[config.mk]
export PLATFORM = ihp-sg13g2
export DESIGN_NAME = pulse_measure
export DESIGN_NICKNAME = d
export VERILOG_FILES = /design/src/rtl/pulse_measure.sv
export SDC_FILE = /design/constraint.sdc
export NUM_CORES = 1
export LEC_CHECK = 0
export ABC_AREA = 1
export BUFFER_PORTS_ARGS = -buffer_cell sg13g2_buf_4
export CORE_ASPECT_RATIO = 1.2
export CORE_MARGIN = 24
export CORE_UTILIZATION = 35
export DETAILED_ROUTE_END_ITERATION = 8
export PLACE_DENSITY_LB_ADDON = 0.12
export SYNTH_ARGS = -nofsm -noshare
export SYNTH_HDL_FRONTEND = slang
export SYNTH_SLANG_ARGS = --single-unit
[constraint.sdc]
create_clock -name sys_clk -period 3.2 [get_ports sys_clk]
set_input_delay 0.16 -clock sys_clk [delete_from_list [all_inputs] [get_ports sys_clk]]
set_output_delay 0.16 -clock sys_clk [all_outputs]
set_load 0.05 [all_outputs]
[src/rtl/pulse_measure.sv]
// Measures the two high widths and the low gap of a double pulse on an asynchronous
// input, in sys_clk cycles, with saturation, gap timeout and an arm/disarm control.
module pulse_measure #(
    parameter int CNT_W = 16
) (
    input  logic             sys_clk,
    input  logic             sys_rst_n,
    input  logic             pulse_in,
    input  logic             arm,
    input  logic [CNT_W-1:0] gap_timeout,
    output logic [CNT_W-1:0] meas_width1,
    output logic [CNT_W-1:0] meas_gap,
    output logic [CNT_W-1:0] meas_width2,
    output logic             meas_valid,
    output logic             meas_ovf,
    output logic             meas_err,
    output logic             busy,
    output logic [15:0]      meas_count,
    output logic [1:0]       dbg_state
);

    typedef enum logic [1:0] {IDLE = 2'd0, W1 = 2'd1, GAP = 2'd2, W2 = 2'd3} state_e;

    localparam logic [CNT_W-1:0] CNT_ONE = {{(CNT_W-1){1'b0}}, 1'b1};

    logic             s1_q, s2_q, s3_q;
    logic [2:0]       sv_q;
    state_e           state_q, state_d;
    logic [CNT_W-1:0] cnt_q, cnt_d;
    logic [CNT_W-1:0] w1_q, w1_d, gap_q, gap_d;
    logic             ovf_q, ovf_d;
    logic [CNT_W-1:0] res_w1_q, res_w1_d, res_gap_q, res_gap_d, res_w2_q, res_w2_d;
    logic             valid_q, valid_d, err_q, err_d, ovfo_q, ovfo_d, busy_q;
    logic [15:0]      count_q, count_d;
    logic             rise, fall, cnt_max;
    logic [CNT_W-1:0] cnt_inc;

    // sv_q marks when s3 holds a post-reset sample, so a level already high at
    // reset release does not look like a rising edge.
    assign rise    = sv_q[2] & s2_q & ~s3_q;
    assign fall    = sv_q[2] & ~s2_q & s3_q;
    assign cnt_max = &cnt_q;
    assign cnt_inc = cnt_max ? cnt_q : cnt_q + CNT_ONE;

    always_comb begin
        state_d   = state_q;
        cnt_d     = cnt_q;
        w1_d      = w1_q;
        gap_d     = gap_q;
        ovf_d     = ovf_q;
        res_w1_d  = res_w1_q;
        res_gap_d = res_gap_q;
        res_w2_d  = res_w2_q;
        valid_d   = 1'b0;
        err_d     = 1'b0;
        ovfo_d    = 1'b0;
        count_d   = count_q;
        case (state_q)
            IDLE: begin
                if (rise && arm) begin
                    state_d = W1;
                    cnt_d   = CNT_ONE;
                    ovf_d   = 1'b0;
                end
            end
            W1: begin
                if (!arm) begin
                    state_d = IDLE;
                end else if (fall) begin
                    state_d = GAP;
                    w1_d    = cnt_q;
                    cnt_d   = CNT_ONE;
                end else if (s2_q) begin
                    cnt_d = cnt_inc;
                    if (cnt_max) ovf_d = 1'b1;
                end
            end
            GAP: begin
                if (!arm) begin
                    state_d = IDLE;
                end else if (rise) begin
                    state_d = W2;
                    gap_d   = cnt_q;
                    cnt_d   = CNT_ONE;
                end else if (gap_timeout != '0 && cnt_q == gap_timeout) begin
                    state_d = IDLE;
                    err_d   = 1'b1;
                end else if (!s2_q) begin
                    cnt_d = cnt_inc;
                    if (cnt_max) ovf_d = 1'b1;
                end
            end
            W2: begin
                if (!arm) begin
                    state_d = IDLE;
                end else if (fall) begin
                    state_d   = IDLE;
                    res_w1_d  = w1_q;
                    res_gap_d = gap_q;
                    res_w2_d  = cnt_q;
                    valid_d   = 1'b1;
                    ovfo_d    = ovf_q;
                    count_d   = count_q + 16'd1;
                end else if (s2_q) begin
                    cnt_d = cnt_inc;
                    if (cnt_max) ovf_d = 1'b1;
                end
            end
            default: state_d = IDLE;
        endcase
    end

    always_ff @(posedge sys_clk) begin
        if (!sys_rst_n) begin
            s1_q      <= 1'b0;
            s2_q      <= 1'b0;
            s3_q      <= 1'b0;
            sv_q      <= 3'b000;
            state_q   <= IDLE;
            cnt_q     <= '0;
            w1_q      <= '0;
            gap_q     <= '0;
            ovf_q     <= 1'b0;
            res_w1_q  <= '0;
            res_gap_q <= '0;
            res_w2_q  <= '0;
            valid_q   <= 1'b0;
            err_q     <= 1'b0;
            ovfo_q    <= 1'b0;
            busy_q    <= 1'b0;
            count_q   <= 16'd0;
        end else begin
            s1_q      <= pulse_in;
            s2_q      <= s1_q;
            s3_q      <= s2_q;
            sv_q      <= {sv_q[1:0], 1'b1};
            state_q   <= state_d;
            cnt_q     <= cnt_d;
            w1_q      <= w1_d;
            gap_q     <= gap_d;
            ovf_q     <= ovf_d;
            res_w1_q  <= res_w1_d;
            res_gap_q <= res_gap_d;
            res_w2_q  <= res_w2_d;
            valid_q   <= valid_d;
            err_q     <= err_d;
            ovfo_q    <= ovfo_d;
            busy_q    <= (state_d != IDLE);
            count_q   <= count_d;
        end
    end

    assign meas_width1 = res_w1_q;
    assign meas_gap    = res_gap_q;
    assign meas_width2 = res_w2_q;
    assign meas_valid  = valid_q;
    assign meas_ovf    = ovfo_q;
    assign meas_err    = err_q;
    assign busy        = busy_q;
    assign meas_count  = count_q;
    assign dbg_state   = state_q;

endmodule

== Yosys cells after proc, flatten, opt, wreduce, memory -nomap -nowiden ==
Cells that the tools add are included.
Cells by class
  add/subtract/negate cells: 2
  $mul: 0
  div/mod/pow operators: 0
  $lt $le $gt $ge: 0
  equality and inequality tests: 17
  shift-type cells: 0
  multiplexer cells: 34
  bitwise gates (word level): 9
  reductions and logical operators: 15
Operators with widths (count)
  two-way mux 16 bit: 11
  one-hot mux 16 bit (4 select lines): 1
  adder 16 x 1 -> 16 bit, second input constant: 2
  != test 2 bit, second input constant: 9
  equality test 16 bit: 1
  two-way mux 2 bit: 8
  AND reduction 16 bit: 1
  nonzero test 16 bit: 1
  two-way mux 1 bit: 12
  AND reduction 3 bit: 4
  one-hot mux 2 bit (4 select lines): 1
  AND reduction 8 bit: 1
  AND reduction 7 bit: 1
  != test 3 bit, second input constant: 2
  inverter 1 bit: 5
  bitwise AND 1 bit: 4
  equality test 2 bit, second input constant: 2
  != test 2 x 1 -> 1 bit, second input constant: 2
  AND reduction 4 bit: 1
  OR reduction 4 bit: 1
  one-hot mux 1 bit (3 select lines): 1
  equality test 2 x 1 -> 1 bit, second input constant: 1
  logical AND 1 bit: 2
  zero test 2 bit: 1
  2 further kinds: 2
Storage, ports and cells
  bits in registers: 125
  bits in latches: 0
  memory bits (writable): 0
  bits in read-only memories: 0
  input bits: 20
  output and inout port bits: 70
  logic and storage cells: 95
  memories: 0

== Longest topological paths before layout ==
  depth after elaboration: 7
  gate-level depth with buffers: 15
  depth with buffers taken out: 14

== Worst setup path before layout ==
Ideal clock, no wire load.
  path type: flip-flop to flip-flop
  start point: reg state_q[0] (netlist: dbg_state[0])
  end point: reg count_q[15] (netlist: meas_count[15])
  arrival time: 1.654 ns
  required time: 3.081 ns
  path slack: 1.426 ns
  stages on the path, launching flop included: 14
  clock period less this slack: 1.774 ns
  cell sequence: dfrbpq_1 > buf_2 > nand2_1 > nor3_2 > buf_8 > nand4_1 > nor2b_2 > nand2_2 > nor2b_2 > nand3_1 > nor3_2 > nand3_1 > nor2b_1 > nor2_2
On the way
  longest elaborated chain between the ends: 2
Ends and longest elaborated chain
  start: declaration: RTL line 28  | state_e state_q, state_d;
  start signal: assignment: RTL line 137  | state_q <= state_d;
  equality test 2 bit: RTL line 58  | case (state_q)
  AND reduction 3 bit (no source line)
  end signal: assignment: RTL line 149  | count_q <= count_d;
  end: declaration: RTL line 34  | logic [15:0] count_q, count_d;
Every way passes these cells.
A chain may end at the register's enable or synchronous reset.

== Worst setup path after layout ==
  start point: reg cnt_q[1]
  end point: reg cnt_q[11]
On the way
  longest elaborated chain between the ends: 7
  elaborated cells on any way between the ends: 17
  those cells by class: add/sub (1); eq/ne (2); mux (11); reduce/logical (3)
Ends and longest elaborated chain
  start: declaration: RTL line 29  | logic [CNT_W-1:0] cnt_q, cnt_d;
  start signal: assignment: RTL line 138  | cnt_q <= cnt_d;
  adder 16 x 1 -> 16 bit or AND reduction 16 bit (tied branches): RTL line 43, 42
  two-way mux 16 bit: RTL line 43  | assign cnt_inc = cnt_max ? cnt_q : cnt_q + CNT_ONE;
  two-way mux 16 bit: RTL line 88  | end else if (!s2_q) begin
  two-way mux 16 bit: RTL line 85  | end else if (gap_timeout != '0 && cnt_q == gap_timeout) begin
  two-way mux 16 bit: RTL line 81  | end else if (rise) begin
  two-way mux 16 bit: RTL line 79  | if (!arm) begin
  one-hot mux 16 bit (4 select lines): RTL line 58
Several ways; a longest one is shown, not always the timed one. The select of a mux whose other input is x is not followed.

==> flow_metrics.tcl <==
set metrics [dict create \
    run_status "finished with violations" \
    failing_checks "max-fanout violations" \
    std_cell_rows 50 \
    ctsLongestPathBuffers 3 \
    die_width_um 210.6 \
    netlist-cell-type-count 29 \
    via_count_of_the_first_global_routing_pass 5485 \
    worstSetupPathType "reg -> reg" \
    yosys.area.top_type "sg13g2_dfrbpq_1" \
    crit_arrival_ps 2310 \
    wirelength_metal2_mm 12.83 \
    coreArea_um2 30660 \
    setup.worst_path.start_class "flop" \
    grt_pass1_wl_mm 38.07 \
    synth-warning-count 1 \
    clkSlewWorstSetupHoldPaths_ps 30 \
    design.final.nets 1006 \
    drcViolationCount 0 \
    grt_remaining_overflow 0 \
    synth-main-ff-cell "sg13g2_dfrbpq_1" \
    clk_latency_ps 370 \
    synth_top_cells_by_area "sg13g2_dfrbpq_1 (55%), sg13g2_a21oi_1 (9.4%), sg13g2_o21ai_1 (9.2%), sg13g2_nand2_1 (4.8%), sg13g2_inv_1 (4.1%)" \
    drt-initial-drc-count 234 \
    die_area_um2 51190 \
    worst_pin_slew_ps 431.1 \
    slew_violations 0 \
    endpoint "cnt_q[11]" \
    cts.sink_count 125 \
    setup.reg_to_reg.worst_slack_ps 1130 \
    power-per-cell-area_nw_per_um2 289.2 \
    dp.final_hpwl_mm 19.10 \
    timing.critical_path.fanout_max 8 \
    cp-end-kind "flop" \
    globalRouteTotalUtil_pct 6.565 \
    synthCells 718 \
    cts_buffers 49 \
    grt_setup_unrepaired "false" \
    cp.required_ps 3440 \
    fmax_ghz 0.4833 \
    fraction_of_final_layout_cells_sized_beyond_drive_strength_1_pct 15.10 \
    critical_path.startpoint "cnt_q[1]" \
    final.min_clock_period_ps 2069 \
    timing.reg2reg.worst_path_depth 11 \
    pins_over_their_fanout_limit 1 \
    cap_violations 0 \
    ff_latch_count_synth 125 \
    final_min_period_over_clock_period_pct 64.66 \
    r2r-end "cnt_q[11]" \
    finalSetupViolCount 0 \
    place.gp.congestion 0.5089 \
    ys_seq_area_share_pct 55.16 \
    io_buffer_count 89 \
    htree_num_levels 5 \
    hold_viol_final 0 \
    final.setup_skew_ps 9.778 \
    wl_metal3_mm 11.16 \
    via_count 5264 \
    metal4_length_um 665 \
    syn_area_per_cell_um2 15.46 \
    post_cts_resize_count 0 \
    antenna_violating_nets_post_route 0 \
    hold_class "in -> reg" \
    grt_start_max_net_pins 17 \
    cts_tree "built" \
    grt_antenna_before_repair 0 \
    post-synth-top-area-fraction_pct 55.16 \
    total_power_mw 4.279 \
    drt-pass1-iter-count 4 \
    diodes 0 \
    totalNegativeSetupSlack_ps 0 \
    slew_headroom_pct 82.81 \
    route.final.wire_length_mm 24.65 \
    r2r_start "cnt_q[1]" \
    syn-cell-area_um2 11100 \
    syn2layout_area_growth_pct 33.27 \
    total_leakage_power_nw 1072 \
    post_drt_via_cell_ratio 5.333 \
    io_pins 90 \
    die_height_um 243.1 \
    wl_per_cell_um 24.98 \
    initial_core_util_pct 36.21 \
    cts.root.buffer_cell "sg13g2_buf_8" \
    peak_ir_drop_on_the_vdd_network_mv 4.500 \
    num_tap_cells 0 \
]
==> how the worst min path moves through the flow <==
| stage | from | slack [ps] | depth (start not counted) | endpoint |
|---|---|---|---|---|
| floorplan | sys_rst_n | 190 | 0 | sv_q[0] |
| global placement | s1_q | 240 | 2 | s2_q |
| detailed placement | sv_q[0] | 250 | 2 | sv_q[1] |
| CTS | gap_timeout[5] | 200 | 5 | meas_err |
| global route | gap_timeout[5] | 210 | 5 | meas_err |
| finish | gap_timeout[5] | 190 | 5 | meas_err |
==> cells by family after synthesis <==
| family | Yosys count | share of synthesized area, % |
|---|---|---|
| compound gates | 232 | 19.10 |
| simple gates | 211 | 16.02 |
| flops | 125 | 55.16 |
| xor+xnor | 8 | 1.046 |
| other cells | 1 | 0.06537 |
| buf+inv | 141 | 8.613 |
==> cells in the mapped netlist (3+ instances only) <==
cell,n
sg13g2_dfrbpq_1,125
sg13g2_a21oi_1,115
sg13g2_o21ai_1,112
sg13g2_inv_1,84
sg13g2_nand2_1,74
sg13g2_nor2_1,51
sg13g2_buf_1,46
sg13g2_nor3_1,27
sg13g2_nand3_1,14
sg13g2_nor2b_1,9
sg13g2_nand4_1,8
sg13g2_nor4_1,8
sg13g2_buf_4,5
sg13g2_nor3_2,5
sg13g2_a21o_1,4
sg13g2_nand2b_1,4
sg13g2_xnor2_1,4
sg13g2_xor2_1,4
sg13g2_and2_1,3
sg13g2_buf_2,3
==> layout make-up <==
type,instances,area (um2)
Tie cell,125,907.2
Clock buffer,49,1504
Multi-Input combinational cell,451,4015
Fill cell,1859,15870
Clock inverter,3,16.33
Timing Repair Buffer,149,1755
Inverter,85,475.4
Sequential cell,125,6124
==> report_power, final <==
part	internal [mW]	switching, mW	total, mW
clock	1.48	0.586	2.07
combinational	0.0278	0.0575	0.0854
sequential	2.12	0.00304	2.13
total	3.63	0.646	4.28
==> metrics by stage <==
step	instances	hold WS (ps)	util, %	area [um2]	setup slack, ps
2_1_floorplan	842	192.2	-	12000	1426
6_report	987	189.8	48.25	14800	1131
3_3_place_gp	932	243.0	43.14	13230	1162
4_1_cts	987	201.2	48.25	14800	1151
3_5_place_dp	932	249.8	43.14	13230	1171
5_1_grt	987	211.1	48.25	14800	879.9
==> metal layers <==
metal   up-vias  global-route usage [%]  part of all wire, %
Metal1     2899                       -                    -
Metal2     2285                   16.26                   52
Metal3       80                   10.62                   45
Metal4        0                       0                  2.7
Metal5        -                       0                    0
==> sequential cells by signal (all words and copies together) (netlist names), 2 cells and up <==
| name | flops |
|---|---|
| sv_q | 3 |
| meas_width2 | 16 |
| meas_count | 16 |
| meas_width1 | 16 |
| w1_q | 16 |
| meas_gap | 16 |
| gap_q | 16 |
| cnt_q | 16 |
| dbg_state | 2 |
==> cell usage in the layout (no fill, tap or decap), types with 27 or more instances in the layout <==
| cell | Yosys | routed |
|---|---|---|
| sg13g2_nor2_1 | 51 | 51 |
| sg13g2_o21ai_1 | 112 | 112 |
| sg13g2_nand2_1 | 74 | 74 |
| sg13g2_a21oi_1 | 115 | 115 |
| sg13g2_buf_8 | 2 | 33 |
| sg13g2_tiehi | 1 | 125 |
| sg13g2_buf_1 | 46 | 57 |
| sg13g2_dfrbpq_1 | 125 | 125 |
| sg13g2_buf_4 | 5 | 89 |
| sg13g2_nor3_1 | 27 | 27 |
| sg13g2_inv_1 | 84 | 87 |
==> worst max-delay path, cell delays in order, from the launching register on <==
cell and delay, ps:
sg13g2_dfrbpq_1 290, sg13g2_nand2_2 130, sg13g2_nor3_2 140, sg13g2_nand4_1 200, sg13g2_nor3_2 140, sg13g2_nand3_1 210
sg13g2_nor3_2 120, sg13g2_nand4_1 320, sg13g2_buf_1 200, sg13g2_nand2b_1 70, sg13g2_nand2_1 50, sg13g2_a21oi_1 60
==> repair_timing <==
item | CTS | global route
hold endpoints to repair | 4 | 0
hold buffers | 3 | 0
setup buffers | 0 | 0
endpoints found under the setup margin | 0 | 0
Power figures use the tool's default switching activity.
